[config.mk]
export PLATFORM = asap7
export DESIGN_NAME = mcu_reg_bank
export DESIGN_NICKNAME = d
export VERILOG_FILES = /design/src/rtl/mcu_reg_pkg.sv /design/src/rtl/mcu_bus_sync.sv /design/src/rtl/mcu_reg_bank.sv
export SDC_FILE = /design/constraint.sdc
export NUM_CORES = 1
export LEC_CHECK = 0
export BUFFER_PORTS_ARGS = -buffer_cell BUFx2_ASAP7_75t_R
export CAP_MARGIN = 10
export CORE_ASPECT_RATIO = 1.5
export CORE_UTILIZATION = 53
export CORNER = BC
export CTS_CLUSTER_SIZE = 16
export DETAILED_ROUTE_END_ITERATION = 10
export MAX_ROUTING_LAYER = M5
export PLACE_DENSITY_LB_ADDON = 0.25
export SLEW_MARGIN = 20
export SYNTH_ARGS = -nofsm -noshare
export SYNTH_HDL_FRONTEND = slang
export SYNTH_HIERARCHICAL = 1
export SYNTH_MINIMUM_KEEP_SIZE = 0
export SYNTH_SLANG_ARGS = --single-unit
[constraint.sdc]
# times in ps, capacitances in fF
create_clock -name clk_i -period 230 [get_ports clk_i]
set_input_delay 23 -clock clk_i [delete_from_list [all_inputs] [get_ports clk_i]]
set_output_delay 23 -clock clk_i [all_outputs]
set_load 5 [all_outputs]
[src/rtl/mcu_reg_pkg.sv]
// rtl/mcu_reg_pkg.sv - register map constants for the MCU bus register bank
package mcu_reg_pkg;

    localparam logic [7:0] ADDR_ID      = 8'h00;
    localparam logic [7:0] ADDR_CTRL    = 8'h01;
    localparam logic [7:0] ADDR_LED     = 8'h02;
    localparam logic [7:0] ADDR_TONE_L  = 8'h03;
    localparam logic [7:0] ADDR_TONE_H  = 8'h04;
    localparam logic [7:0] ADDR_SCRATCH = 8'h05;
    localparam logic [7:0] ADDR_BEEP    = 8'h06;

    localparam int CTRL_SOUND  = 0;
    localparam int CTRL_LCDRST = 1;
    localparam int CTRL_LCDBK  = 2;

endpackage

[src/rtl/mcu_bus_sync.sv]
// rtl/mcu_bus_sync.sv - MCU strobe synchronisers and single-shot write strobe
module mcu_bus_sync #(
    parameter int STAGES = 2
) (
    input  logic clk_i,
    input  logic rst_i,
    input  logic cs_i,
    input  logic rd_i,
    input  logic wr_i,
    output logic rd_q_o,
    output logic wr_stb_o
);

    logic [STAGES-1:0] cs_sync_q;
    logic [STAGES-1:0] rd_sync_q;
    logic [STAGES-1:0] wr_sync_q;
    logic              wr_q;
    logic              wr_prev_q;

    assign wr_q = cs_sync_q[STAGES-1] & wr_sync_q[STAGES-1];

    // Shift each strobe through its own chain; remember last wr_q for edge detect
    always_ff @(posedge clk_i or posedge rst_i) begin
        if (rst_i) begin
            cs_sync_q <= '0;
            rd_sync_q <= '0;
            wr_sync_q <= '0;
            wr_prev_q <= 1'b0;
        end else begin
            cs_sync_q <= {cs_sync_q[STAGES-2:0], cs_i};
            rd_sync_q <= {rd_sync_q[STAGES-2:0], rd_i};
            wr_sync_q <= {wr_sync_q[STAGES-2:0], wr_i};
            wr_prev_q <= wr_q;
        end
    end

    assign rd_q_o   = cs_sync_q[STAGES-1] & rd_sync_q[STAGES-1];
    assign wr_stb_o = wr_q & ~wr_prev_q;

endmodule

[src/rtl/mcu_reg_bank.sv]
// rtl/mcu_reg_bank.sv - MCU bus register bank with tone generator; MCU_REG_BEEP_EN adds the self-timed beep
module mcu_reg_bank #(
    parameter logic [7:0] VERSION     = 8'h55,
    parameter int         LED_W       = 8,
    parameter logic [7:0] LED_RST     = 8'h55,
    parameter int         SYNC_STAGES = 2,
    parameter int         TICK_DIV    = 50000
) (
    input  logic             clk_i,
    input  logic             mcu_rst_i,
    input  logic             mcu_cs_i,
    input  logic             mcu_rd_i,
    input  logic             mcu_wr_i,
    input  logic [7:0]       mcu_addr_i8,
    input  logic [7:0]       mcu_wrdat_i8,
    output logic [7:0]       mcu_rddat_o8,
    output logic             sound_o,
    output logic [LED_W-1:0] led_o,
    output logic             lcd_rst_o,
    output logic             lcd_bk_o
);

    import mcu_reg_pkg::*;

    logic             rd_q;
    logic             wr_stb;
    logic [2:0]       ctrl_q, ctrl_d;
    logic [LED_W-1:0] led_q, led_d;
    logic [15:0]      tone_div_q, tone_div_d;
    logic [7:0]       scratch_q, scratch_d;
    logic [15:0]      tone_cnt_q, tone_cnt_d;
    logic             tone_q, tone_d;
    logic             tone_clr;
    logic [7:0]       rddat_q, rddat_d;
    logic [7:0]       rd_val;
    logic [7:0]       led_rd;
    logic [7:0]       beep_rd;
    logic             beep_active;

    mcu_bus_sync #(
        .STAGES (SYNC_STAGES)
    ) u_sync (
        .clk_i    (clk_i),
        .rst_i    (mcu_rst_i),
        .cs_i     (mcu_cs_i),
        .rd_i     (mcu_rd_i),
        .wr_i     (mcu_wr_i),
        .rd_q_o   (rd_q),
        .wr_stb_o (wr_stb)
    );

    // Register writes on the single write strobe; tone registers also restart the tone
    always_comb begin
        ctrl_d     = ctrl_q;
        led_d      = led_q;
        tone_div_d = tone_div_q;
        scratch_d  = scratch_q;
        tone_clr   = 1'b0;
        if (wr_stb) begin
            case (mcu_addr_i8)
                ADDR_CTRL:    ctrl_d = mcu_wrdat_i8[2:0];
                ADDR_LED:     led_d = mcu_wrdat_i8[LED_W-1:0];
                ADDR_TONE_L: begin
                    tone_div_d[7:0] = mcu_wrdat_i8;
                    tone_clr        = 1'b1;
                end
                ADDR_TONE_H: begin
                    tone_div_d[15:8] = mcu_wrdat_i8;
                    tone_clr         = 1'b1;
                end
                ADDR_SCRATCH: scratch_d = mcu_wrdat_i8;
                default:      ;
            endcase
        end
    end

    // Tone counter runs 0..tone_div and toggles the tone on wrap; a zero divider parks it
    always_comb begin
        tone_cnt_d = tone_cnt_q + 16'd1;
        tone_d     = tone_q;
        if (tone_clr || (tone_div_q == 16'd0)) begin
            tone_cnt_d = 16'd0;
            tone_d     = 1'b0;
        end else if (tone_cnt_q == tone_div_q) begin
            tone_cnt_d = 16'd0;
            tone_d     = ~tone_q;
        end
    end

`ifdef MCU_REG_BEEP_EN
    localparam int PW = (TICK_DIV > 1) ? $clog2(TICK_DIV) : 1;

    logic [PW-1:0] presc_q, presc_d;
    logic [7:0]    beep_q, beep_d;

    // A BEEP write (re)loads the count; otherwise the count drops once per tick down to 0
    always_comb begin
        presc_d = presc_q + PW'(1);
        beep_d  = beep_q;
        if (wr_stb && (mcu_addr_i8 == ADDR_BEEP)) begin
            presc_d = '0;
            beep_d  = mcu_wrdat_i8;
        end else if (presc_q == PW'(TICK_DIV - 1)) begin
            presc_d = '0;
            if (beep_q != 8'd0) begin
                beep_d = beep_q - 8'd1;
            end
        end
    end

    // Beep prescaler and remaining-tick count
    always_ff @(posedge clk_i or posedge mcu_rst_i) begin
        if (mcu_rst_i) begin
            presc_q <= '0;
            beep_q  <= 8'd0;
        end else begin
            presc_q <= presc_d;
            beep_q  <= beep_d;
        end
    end

    assign beep_rd     = beep_q;
    assign beep_active = (beep_q != 8'd0);
`else
    assign beep_rd     = 8'd0;
    assign beep_active = 1'b0;
`endif

    // Read map; narrow LED register is zero-extended
    always_comb begin
        led_rd                = 8'd0;
        led_rd[LED_W-1:0]     = led_q;
        rd_val                = 8'd0;
        case (mcu_addr_i8)
            ADDR_ID:      rd_val = VERSION;
            ADDR_CTRL:    rd_val = {5'd0, ctrl_q};
            ADDR_LED:     rd_val = led_rd;
            ADDR_TONE_L:  rd_val = tone_div_q[7:0];
            ADDR_TONE_H:  rd_val = tone_div_q[15:8];
            ADDR_SCRATCH: rd_val = scratch_q;
            ADDR_BEEP:    rd_val = beep_rd;
            default:      rd_val = 8'd0;
        endcase
        rddat_d = rd_q ? rd_val : 8'd0;
    end

    // Register file, tone state and registered read data
    always_ff @(posedge clk_i or posedge mcu_rst_i) begin
        if (mcu_rst_i) begin
            ctrl_q     <= 3'd0;
            led_q      <= LED_RST[LED_W-1:0];
            tone_div_q <= 16'd0;
            scratch_q  <= 8'd0;
            tone_cnt_q <= 16'd0;
            tone_q     <= 1'b0;
            rddat_q    <= 8'd0;
        end else begin
            ctrl_q     <= ctrl_d;
            led_q      <= led_d;
            tone_div_q <= tone_div_d;
            scratch_q  <= scratch_d;
            tone_cnt_q <= tone_cnt_d;
            tone_q     <= tone_d;
            rddat_q    <= rddat_d;
        end
    end

    assign mcu_rddat_o8 = rddat_q;
    assign led_o        = led_q;
    assign lcd_rst_o    = ctrl_q[CTRL_LCDRST];
    assign lcd_bk_o     = ctrl_q[CTRL_LCDBK];
    assign sound_o      = tone_q & (ctrl_q[CTRL_SOUND] | beep_active);

endmodule

**Yosys cells after proc, flatten, opt, wreduce, memory -nomap -nowiden**

Index checks and enable logic that the tools add are counted.

- Add/subtract/negate cells: 1
- Eq/ne operators: 6
- Multiplexer cells: 8
- Bitwise gates (word level): 6
- Reductions and logical operators: 10

Operators with widths:

| kind | number |
|---|---|
| $pmux W8 S6 | 1 |
| $mux W16 | 2 |
| $add A16 B1 Y16 const B | 1 |
| $eq A16 B16 Y1 | 1 |
| $eq A8 B2 Y1 const B | 2 |
| $eq A8 B3 Y1 const B | 2 |
| $logic_not A16 Y1 | 1 |
| $reduce_and A2 Y1 | 5 |
| $eq A8 B1 Y1 const B | 1 |
| $logic_not A8 Y1 | 1 |
| $mux W8 | 1 |
| $and A1 B1 Y1 | 4 |
| $mux W1 | 4 |
| $not A1 Y1 | 2 |
| $reduce_bool A2 Y1 | 1 |
| $reduce_or A2 Y1 | 1 |
| $logic_or A1 B1 Y1 | 1 |

- Register bits: 67
- Input bits: 21
- Output and inout bits: 19

**Logic depth before layout (Yosys ltp)**

Gate-level depths: netlist of run 1.

- Depth in word-level cells: 6
- Mapped depth: 10
- Gate-level depth less buffers: 7

**Cells and area by module**

Netlist of run 1, hierarchy kept.

By module, submodules not included:

| module | instances | cells each | area an instance (µm²) | sequential area each (µm²) |
|---|---|---|---|---|
| mcu_reg_bank | 1 | 299 | 46.058 | 22.745 |
| mcu_bus_sync | 1 | 15 | 3.251 | 2.654 |

**Worst setup path before layout of run 1**

OpenSTA, ideal clock, no wires.

- Path kind: register to register
- Start point: register u_sync.cs_sync_q[1]
- End point: register tone_cnt_q[12]
- Library setup time: 5.0 ps
- Data arrival time: 220.2 ps
- Required time: 225.0 ps
- Slack: 4.9 ps
- Stages on the path, launching flop included: 11
- Buffers on the path: 3
- Cells stage by stage: DFFASRHQNx1 NOR2x2 AND2x4 INVx1 OR5x1 BUFx6f OA21x2 OA211x2 BUFx6f BUFx6f AND2x2

- Cells in the longest elaborated chain, start to end: 5

Ends and longest elaborated chain:

| what | RTL line | RTL |
|---|---|---|
| start, declared | mcu_bus_sync.sv:14 | `logic [STAGES-1:0] cs_sync_q;` |
| start signal, assigned | mcu_bus_sync.sv:30 | `cs_sync_q <= {cs_sync_q[STAGES-2:0], cs_i};` |
| $and A1 B1 Y1 | mcu_bus_sync.sv:20 | `assign wr_q = cs_sync_q[STAGES-1] & wr_sync_q[STAGES-1];` |
| net u_sync.wr_q | mcu_bus_sync.sv:17 | `logic wr_q;` |
| $and A1 B1 Y1 | mcu_bus_sync.sv:38 | `assign wr_stb_o = wr_q & ~wr_prev_q;` |
| net wr_stb | mcu_reg_bank.sv:26 | `logic wr_stb;` |
| $mux W1 | mcu_reg_bank.sv:59 | `if (wr_stb) begin` |
| $logic_or A1 B1 Y1 | mcu_reg_bank.sv:81 | `if (tone_clr \|\| (tone_div_q == 16'd0)) begin` |
| $mux W16 | mcu_reg_bank.sv:81 |  |
| net tone_cnt_d[12] | mcu_reg_bank.sv:31 | `logic [15:0] tone_cnt_q, tone_cnt_d;` |
| end signal, assigned | mcu_reg_bank.sv:162 | `tone_cnt_q <= tone_cnt_d;` |
| end, declared | mcu_reg_bank.sv:31 |  |

The timed path passes the listed nets, and every way through them passes these cells.
A chain may end at the register's enable or synchronous reset.

**Worst setup path after layout of run 1**

- Start point: register tone_cnt_q[9]
- End point: register tone_cnt_q[8]

- Cells in the longest elaborated chain, start to end: 3

Ends and longest elaborated chain:

| what | RTL line | RTL |
|---|---|---|
| $eq A16 B16 Y1 | mcu_reg_bank.sv:84 | `end else if (tone_cnt_q == tone_div_q) begin` |
| $mux W16 | mcu_reg_bank.sv:84 |  |
| $mux W16 | mcu_reg_bank.sv:81 |  |
| net tone_cnt_d[8] | mcu_reg_bank.sv:31 |  |

The timed path passes the listed nets, and every way through them passes these cells.

==> flow_metrics.py, run 1 <==
metrics = {
    "power": {
        "peakVddDrop_v": 0.00579,
        "p_leak_nw": 34.6,
        "finalPower_w": 0.000974,
        "powerDensity_nw_per_um2": 15900,
    },
    "detailed_routing": {
        "wl_um": 969,
        "ant_nets": 0,
        "drtIter0Drc": 58,
        "via_per_inst": 6.24,
        "drtPass1Iterations": 4,
        "drc": 0,
        "wire_per_inst_um": 1.78,
        "num_vias": 3389,
    },
    "worst_setup_path": {
        "worstRegToRegCells": 5,
        "cp_max_fo": 16,
        "endpoint_kind": "flop",
        "path_class": "flop to flop",
        "ff2ff_setup_slack_ps": 11,
        "arrival_ps": 262,
        "required_ps": 272,
        "critical_path.startpoint_type": "flop",
        "reg2reg_to": "tone_cnt_q[8]$_DFF_PP0_",
        "r2r-start": "tone_cnt_q[9]$_DFF_PP0_",
    },
    "timing": {
        "rsz0062_at_grt": "no",
        "maxSlewViolCount": 0,
        "period_minus_slack_ps": 219,
        "min_period_over_period_pct": 95.3,
        "whs_ps": 5.76,
        "hold_viol": 0,
        "max_slew_margin_pct": 70.9,
        "setup_tns_ps": 0,
        "max_freq_ghz": 4.56,
        "fin_worst_skew_ps": 3.43,
        "setup-violations-final": 0,
        "tightest_slew_ps": 93.0,
    },
    "status": {
        "status": "complete, no violations",
    },
    "clock_network": {
        "h-tree-depth": 3,
        "cts_tree": "done",
        "postCtsSetupBuffers": 0,
        "clock_latency_ps": 47,
        "clockBufferDepth": 2,
        "cts_made_buffers": 9,
        "cts-root-buf": "BUFx4",
        "clock-sinks": 67,
        "post_cts_resized": 0,
        "clk_pin_slew_ps": 18,
    },
    "final_layout": {
        "multi_input_area_um2": 21.3,
        "stdcell_area_um2": 61.1,
        "fillCellCount": 478,
        "drive_above_1_share_pct": 40.5,
        "final_cell_mix": "67 x DFFASRHQNx1, 67 x TIEHIx1, 58 x BUFx2, 45 x NAND2x1, 45 x OA21x2",
        "antennaDiodeCount": 0,
        "regArea_um2": 25.4,
        "syn2layout_area_growth_pct": 23.9,
        "nets": 473,
    },
    "grt": {
        "grt_overflow": 0,
        "grt_pass1_vias": 3210,
        "grt_usage_pct": 11.9,
        "grt_max_degree": 29,
        "grt_pass1_wl_um": 1540,
    },
    "synth": {
        "synthesis.instances": 314,
        "ys_ff_latch": 67,
        "post_synth_num_cell_types": 25,
        "ys_warn_count": 33,
        "ys_seq_area_share_pct": 51.5,
        "synth_area_leaders": "DFFASRHQNx1 52%, OA21x2 9.3%, NAND2x1 8.0%",
        "yosysTopAreaCell": "DFFASRHQNx1",
        "synth_top_area_share_pct": 51.5,
        "syn-cell-area_um2": 49.3,
        "avgSynthCellArea_um2": 0.157,
    },
    "worst_hold_path": {
        "worstHoldStart": "mcu_wrdat_i8[7]",
        "worst_hold_path.endpoint": "tone_div_q[15]$_DFFE_PP0P_",
        "hold_depth": 3,
        "holdCritPathClass": "primary input to flop",
    },
    "floorplanning": {
        "die_h_um": 13.8,
        "core-area_um2": 90.9,
        "start_util_pct": 54.2,
        "dieArea_um2": 136,
        "num_io_pins": 40,
        "die_x_um": 9.88,
        "num_rows": 43,
    },
    "placement": {
        "placed_cell_area_um2": 57.9,
        "hpwl_um": 758,
        "globalplace.congestion": 0.623,
        "port_buffers": 39,
    },
    "run": {
        "drv_cap": 0,
    },
}
power breakdown:
part / leakage (nW) / switching, W / total, W / internal (W)
clock: 1.46 / 0.000159 / 0.000336 / 0.000178
sequential: 8.03 / 0.0000367 / 0.000427 / 0.000391
combinational: 25.1 / 0.0000927 / 0.000210 / 0.000117
registers in the layout, summed over array words and instances, names as in the netlist:
name and count:
ctrl_q 3, led_o 8, mcu_rddat_o8 8, scratch_q 8, tone_cnt_q 16, tone_div_q 16, tone_q 1, u_sync/cs_sync_q 2
u_sync/rd_sync_q 2, u_sync/wr_prev_q 1, u_sync/wr_sync_q 2
timing repair:
item / in CTS / in global routing
hold buffers: 19 / 0
hold endpoints to repair: 53 / 0
setup endpoints to repair: 0 / 0
critical path, stage by stage, from the launching register on:
cell,delay [ps]
DFFASRHQNx1,57
XOR2x2,27
OR4x1,25
OR5x1,34
OA211x2,43
AND2x2,25
metal layers:
layer | vias up | GRT usage [%] | routed length, um
M1 | 1269 | - | -
M6 | 0 | - | 0
M2 | 1904 | 16.8 | 299
M3 | 172 | 21.1 | 562
M7 | - | - | 0
M4 | 44 | 2.14 | 63
M5 | 0 | 4.23 | 44
final cells by class:
class                      instances  area share (%)
clock inverter                     3           0.382
clock buffer                      13            2.65
sequential                        67            41.6
tie                               67            4.80
multi-input combinational        202            34.8
timing repair buffer              77            9.64
inverter                          28            2.00
tap                               86            4.11
worst max-delay path by stage:
stage | start | depth (start not counted) | slack (ps) | endpoint
floorplan | u_sync/cs_sync_q[1]$_DFF_PP0_ | 10 | 5 | tone_cnt_q[12]$_DFF_PP0_
global placement | tone_cnt_q[9]$_DFF_PP0_ | 5 | 20 | tone_cnt_q[15]$_DFF_PP0_
detailed placement | tone_cnt_q[8]$_DFF_PP0_ | 5 | 19 | tone_cnt_q[8]$_DFF_PP0_
CTS | tone_cnt_q[9]$_DFF_PP0_ | 5 | 16 | tone_cnt_q[8]$_DFF_PP0_
global route | tone_cnt_q[9]$_DFF_PP0_ | 5 | 9 | tone_cnt_q[8]$_DFF_PP0_
finish | tone_cnt_q[9]$_DFF_PP0_ | 5 | 11 | tone_cnt_q[8]$_DFF_PP0_
stage by stage:
stage               instances  utilization [%]  worst slack [ps]
detailed placement        508             63.6              18.7
floorplan                 379                -              4.85
global route              543             67.2              9.39
finish                    543             67.2              10.9
global placement          508             63.6              20.4
CTS                       543             67.2              16.2
Yosys cell counts, drive strengths merged:
master / n
BUF: 15
TIEHI: 2
OA21: 45
OR3: 9
AO21: 5
NOR2: 10
AND2: 7
OA222: 3
OR5: 6
NAND2: 45
AND4: 5
AND3: 10
DFFASRHQN: 67
XOR2: 21
INV: 28
OA211: 3
OR2: 8
OR4: 14
OAI22: 3
OAI21: 5
OA22: 3
kinds of logic (layout without fill, tap and decap cells):
kind of cell	count (synthesis)	after routing	share of synthesized area, %
AND/OR/NAND/NOR	114	114	21.4
XOR/XNOR	21	21	6.83
buffers and inverters	43	121	5.14
other	2	67	0.177
flip-flops	67	67	51.5
AO/OA/AOI/OAI	67	67	14.9
(Power assumes the default switching activity.)
==> inputs of run 2 (changes only) <==
- SYNTH_HIERARCHICAL: 1 -> default
- SYNTH_MINIMUM_KEEP_SIZE: 0 -> default
==> run 2 against run 1 <==
  * Die area shrank 0.44%
  * Count of clock-buffer cells in the layout shrank 1
  * First-iteration DRC count grew 6.9%
  * Sequential power shrank 2%
  * Cell count shrank 2.2%
  * Synthesized cell count shrank 2.5%
  * Synthesized area shrank 0.53%
==> flow_metrics.py, run 2 <==
metrics = {
    "placement": {
        "globalplace.congestion": 0.613,
        "hpwl_um": 720,
        "port_buffers": 39,
        "placed_cell_area_um2": 57.4,
    },
    "clock_network": {
        "postCtsSetupBuffers": 0,
        "clockBufferDepth": 2,
        "cts-hold-fix-buffers": 18,
        "cts-root-buf": "BUFx4",
        "clock_latency_ps": 48,
        "clock-sinks": 67,
        "clk_pin_slew_ps": 17,
        "post_cts_resized": 0,
        "cts_made_buffers": 9,
        "h-tree-depth": 3,
        "cts_tree": "done",
    },
    "run": {
        "drv_cap": 0,
    },
    "timing": {
        "hold_viol": 0,
        "rsz0062_at_grt": "no",
        "max_freq_ghz": 4.68,
        "min_period_over_period_pct": 93.0,
        "tightest_slew_ps": 102,
        "max_slew_margin_pct": 68.2,
        "period_minus_slack_ps": 214,
        "setup_tns_ps": 0,
        "setup-violations-final": 0,
        "maxSlewViolCount": 0,
        "fin_worst_skew_ps": 3.42,
    },
    "final_layout": {
        "final_cell_mix": "67 x DFFASRHQNx1, 67 x TIEHIx1, 57 x BUFx2, 43 x OA21x2, 39 x NAND2x1",
        "syn2layout_area_growth_pct": 23.8,
        "utilization_pct": 67.2,
        "nets": 461,
        "antennaDiodeCount": 0,
        "top_regs": "tone_cnt_q: 16 flops, tone_div_q: 16 flops",
        "stdcell_area_um2": 60.7,
        "drive_above_1_share_pct": 43.6,
    },
    "grt": {
        "grt_pass1_vias": 3262,
        "m4_usage_pct": 2.41,
        "gr-usage-m3_pct": 20.4,
        "grt_use_m2_pct": 16.6,
        "grt_pass1_wl_um": 1510,
        "grt_overflow": 0,
        "grt_max_degree": 31,
        "grt_usage_pct": 11.6,
        "busiest_layer": "M3",
    },
    "synth": {
        "ys_ff_latch": 67,
        "avgSynthCellArea_um2": 0.160,
        "synth_comb_area_leader": "simple AND/OR/NAND/NOR gates",
        "synth_area_leaders": "DFFASRHQNx1 52%, OA21x2 8.9%, XOR2x2 8.2%",
        "ys_warn_count": 1,
        "post_synth_num_cell_types": 25,
        "synth_ff_type": "DFFASRHQNx1",
        "synth-simple-area-share_pct": 20.1,
        "synth-xor-area-share_pct": 8.17,
        "synth_compound_area_share_pct": 14.8,
        "ys_seq_area_share_pct": 51.8,
        "syn-cell-area_um2": 49.0,
        "yosysTopAreaCell": "DFFASRHQNx1",
        "synth_commonest_cells": "67 x DFFASRHQNx1, 43 x OA21x2, 39 x NAND2x1, 25 x INVx1, 25 x XOR2x2",
        "post-synth-top-count-cell": "DFFASRHQNx1",
        "synth_top_area_share_pct": 51.8,
        "async_flop_share_pct": 100,
        "synthesis.instances": 306,
        "synthAdderAreaFrac_pct": 0,
    },
    "detailed_routing": {
        "wire_per_inst_um": 1.76,
        "num_vias": 3320,
        "m2Wirelength_um": 293,
        "dr_wl_m3_um": 538,
        "wl_um": 932,
        "ant_nets": 0,
        "via_per_inst": 6.25,
        "drtPass1Iterations": 4,
        "drtIter0Drc": 62,
        "wl_m4_um": 59,
        "drc": 0,
    },
    "floorplanning": {
        "dieArea_um2": 136,
        "num_io_pins": 40,
        "core-area_um2": 90.3,
        "die_x_um": 9.85,
        "die_h_um": 13.8,
        "num_rows": 43,
        "start_util_pct": 54.3,
    },
    "worst_setup_path": {
        "arrival_ps": 247,
        "path_class": "flop to flop",
        "path_cells": "OR4x2 > OR3x1 > OR4x1 > XOR2x2 > AND3x2",
        "cpPeakStageDelay_ps": 51,
        "endpoint_kind": "flop",
        "path_delay_family": "simple AND/OR/NAND/NOR gates",
        "crit_slowest_cell": "DFFASRHQNx1",
        "cp_max_fo": 6,
        "required_ps": 263,
        "crit_buf_inv": 0,
        "critical_path.startpoint_type": "flop",
    },
    "power": {
        "powerDensity_nw_per_um2": 16900,
        "p_leak_nw": 34.5,
        "peakVddDrop_v": 0.00527,
    },
    "status": {
        "status": "complete, no violations",
    },
    "worst_hold_path": {
        "holdCritPathClass": "primary input to flop",
    },
}
[run 2: cell count changes in the layout (fill, tap and decap cells not counted), sizes merged, moves of 4 or more]
cell / change
BUF: -5
XOR2: +4
AND2: -6
OA22: +4
NAND2: -6
[run 2: stage by stage]
step           worst slack, ps  cells  power (W)  hold slack (ps)
6_report                  16.1    531    0.00103             4.94
3_5_place_dp              14.5    497   0.000671             24.2
4_1_cts                   18.4    531    0.00103             3.36
3_3_place_gp              17.2    497   0.000666             24.1
5_1_grt                   13.3    531    0.00106             2.76
2_1_floorplan             1.57    372   0.000610             13.0
[run 2: path summary, 6_finish.rpt]
| check | start | end | slack, ps | cells past startpoint |
|---|---|---|---|---|
| max | tone_cnt_q[3]$_DFF_PP0_ | tone_cnt_q[12]$_DFF_PP0_ | 16 | 5 |
| min | mcu_wrdat_i8[4] | led_o[4]$_DFFE_PP1P_ | 5 | 3 |
| max reg2reg | tone_cnt_q[3]$_DFF_PP0_ | tone_cnt_q[12]$_DFF_PP0_ | 16 | 5 |
| min reg2reg | u_sync.wr_sync_q[0]$_DFF_PP0_ | u_sync.wr_sync_q[1]$_DFF_PP0_ | 29 | 1 |
| max in group asynchronous | mcu_rst_i | tone_div_q[4]$_DFFE_PP0P_ | 157 | 4 |
| min in group asynchronous | mcu_rst_i | tone_cnt_q[0]$_DFF_PP0_ | 6 | 3 |
[run 2: cell families (layout without fill, tap and decap cells)]
family / count (synthesis) / count (layout)
buffers and inverters: 41 / 114
other: 1 / 67
xor gates and xnor gates: 25 / 25
and+or+nand+nor: 106 / 106
DFF: 67 / 67
AOI/OAI and AO/OA: 66 / 66
[run 2: power breakdown]
part	leakage, nW	total (W)	switching [W]	internal [W]
logic	24.9	0.000250	0.000102	0.000148
clock network	1.63	0.000360	0.000168	0.000192
registers	8.02	0.000418	0.0000262	0.000392
[run 2: cell type report]
| class | instances | area [um2] |
|---|---|---|
| Clock buffer | 12 | 1.62 |
| Clock inverter | 4 | 0.350 |
| Fill cell | 490 | 29.6 |
| Inverter | 25 | 1.11 |
| Multi-Input combinational cell | 197 | 21.2 |
| Sequential cell | 67 | 25.4 |
| Tap cell | 86 | 2.51 |
| Tie cell | 67 | 2.93 |
| Timing Repair Buffer | 73 | 5.61 |
[run 2: metal layers]
layer	part of all wire [%]	vias up
M6	0	0
M5	4.2	0
M7	0	-
M1	-	1239
M2	31	1865
M3	58	170
M4	6.3	46
[run 2: tightest hold or removal path, stage by stage]
cell	delay, ps
BUFx2	10
BUFx2	15
OA21x2	17
==> inputs of run 3 (changes only) <==
==> constraint.sdc (replaced) <==
# times in ps, capacitances in fF
create_clock -name clk_i -period 230 [get_ports clk_i]
set_input_delay 34.5 -clock clk_i [delete_from_list [all_inputs] [get_ports clk_i]]
set_output_delay 34.5 -clock clk_i [all_outputs]
set_load 5 [all_outputs]
==> run 3 against run 2 <==
  * Maximum frequency is essentially flat
  * Flip-flop and latch count is the same
  * Register-to-register slack is essentially flat
  * Critical path type unchanged
  * Largest power group unchanged
==> flow_metrics.py, run 3 (synthesized netlist as in run 2, its figures left out) <==
metrics = {
    "final_layout": {
        "stdcell_area_um2": 60.0,
        "multi_input_area_um2": 21.2,
        "top_regs": "tone_cnt_q: 16 flops, tone_div_q: 16 flops",
        "fillCellCount": 508,
        "final_cell_mix": "67 x DFFASRHQNx1, 67 x TIEHIx1, 48 x BUFx2, 43 x OA21x2, 39 x NAND2x1",
        "antennaDiodeCount": 0,
        "syn2layout_area_growth_pct": 22.3,
        "regArea_um2": 25.4,
        "drive_above_1_share_pct": 42.4,
        "utilization_pct": 66.4,
        "nets": 452,
    },
    "floorplanning": {
        "start_util_pct": 54.3,
        "num_rows": 43,
        "core-area_um2": 90.3,
        "die_h_um": 13.8,
        "dieArea_um2": 136,
        "num_io_pins": 40,
        "die_x_um": 9.85,
    },
    "worst_setup_path": {
        "critical_path.startpoint_type": "flop",
        "path_class": "flop to flop",
        "startpoint": "tone_cnt_q[3]$_DFF_PP0_",
        "r2r-start": "tone_cnt_q[3]$_DFF_PP0_",
        "arrival_ps": 246,
        "endpoint_kind": "flop",
        "cp_max_fo": 7,
        "required_ps": 263,
    },
    "timing": {
        "fin_worst_skew_ps": 2.86,
        "min_period_over_period_pct": 92.9,
        "max_freq_ghz": 4.68,
        "period_minus_slack_ps": 214,
        "max_slew_margin_pct": 66.5,
        "setup_tns_ps": 0,
        "maxSlewViolCount": 0,
        "hold_viol": 0,
        "rsz0062_at_grt": "no",
        "setup-violations-final": 0,
        "tightest_slew_ps": 107,
    },
    "grt": {
        "grt_pass1_wl_um": 1560,
        "grt_pass1_vias": 3195,
        "grt_usage_pct": 12.0,
        "grt_overflow": 0,
        "grt_max_degree": 29,
    },
    "power": {
        "finalPower_w": 0.000982,
        "p_switching_w": 0.000275,
        "peakVddDrop_v": 0.00511,
        "intPower_w": 0.000707,
        "powerDensity_nw_per_um2": 16400,
        "clockPowerShare_pct": 32.4,
        "p_seq_share_pct": 42.9,
        "p_leak_nw": 34.3,
        "p_comb_share_pct": 24.7,
        "sw_frac_of_total_pct": 28.0,
    },
    "detailed_routing": {
        "drtPass1Iterations": 4,
        "drtIter0Drc": 55,
        "ant_nets": 0,
        "via_per_inst": 6.27,
        "wl_um": 957,
        "wire_per_inst_um": 1.83,
        "drc": 0,
        "num_vias": 3274,
    },
    "placement": {
        "globalplace.congestion": 0.619,
        "port_buffers": 39,
        "placed_cell_area_um2": 57.8,
        "hpwl_um": 753,
    },
    "clock_network": {
        "postCtsSetupBuffers": 0,
        "clockBufferDepth": 2,
        "clock_latency_ps": 46,
        "cts-root-buf": "BUFx4",
        "cts_made_buffers": 9,
        "clk_pin_slew_ps": 16,
        "clock-sinks": 67,
        "post_cts_resized": 0,
        "cts_tree": "done",
        "h-tree-depth": 3,
    },
    "status": {
        "status": "complete, no violations",
    },
    "worst_hold_path": {
        "holdCritPathClass": "primary input to asynchronous set/reset pin",
    },
    "run": {
        "drv_cap": 0,
    },
}
run 3: cell count changes in the layout (fill, tap and decap cells not counted), sizes merged:
cell	change
BUF	-6
INV	-3
run 3: layout make-up:
type	instances	share of cell area, %
multi-input combinational	197	35.3
timing repair buffer	64	8.53
tie	67	4.89
sequential	67	42.4
clock buffer	15	2.77
tap	86	4.18
inverter	25	1.85
clock inverter	1	0.122
run 3: per-stage QoR:
| stage | worst slack, ps | hold WS, ps | instances |
|---|---|---|---|
| 5_1_grt | 11.8 | 1.01 | 522 |
| 4_1_cts | 15.9 | 2.90 | 522 |
| 3_5_place_dp | 8.98 | 32.1 | 500 |
| 3_3_place_gp | 9.31 | 31.4 | 500 |
| 2_1_floorplan | 1.57 | 24.5 | 372 |
| 6_report | 16.3 | 1.08 | 522 |
run 3: final timing paths:
kind	to	slack (ps)	cells after the start
max reg2reg	tone_cnt_q[15]$_DFF_PP0_	16	5
max in group asynchronous	tone_cnt_q[13]$_DFF_PP0_	165	3
min reg2reg	u_sync.wr_sync_q[1]$_DFF_PP0_	30	1
max	tone_cnt_q[15]$_DFF_PP0_	16	5
min	ctrl_q[1]$_DFFE_PP0P_	1	2
min in group clk_i	tone_div_q[13]$_DFFE_PP0P_	6	2
run 3: worst max-delay path, cell delays in order (launching register included):
cell         delay (ps)
DFFASRHQNx1          52
OR4x2                36
OR3x1                35
OR4x1                31
XOR2x2               25
AND3x2               20
run 3: repair_timing:
item / CTS / global route
hold endpoints to repair: 3 / 0
hold buffers: 6 / 0
setup endpoints to repair: 0 / 0
run 3: power groups by stage:
stage	Clock [W]	Sequential, W	Combinational (W)
after floorplan	0	0.000442	0.000169
after global placement	0	0.000430	0.000236
after CTS	0.000320	0.000422	0.000242
after detailed placement	0	0.000431	0.000239
after global routing	0.000332	0.000424	0.000251
final	0.000318	0.000421	0.000243
run 3: layer usage:
metal	routed length, um	global-route usage, %	up-vias	share of wire, %
M1	-	-	1221	-
M2	304	16.9	1832	32
M3	553	21.0	172	58
M4	56	2.62	49	5.9
M5	42	3.69	0	4.4
M6	0	-	0	0
M7	0	-	-	0
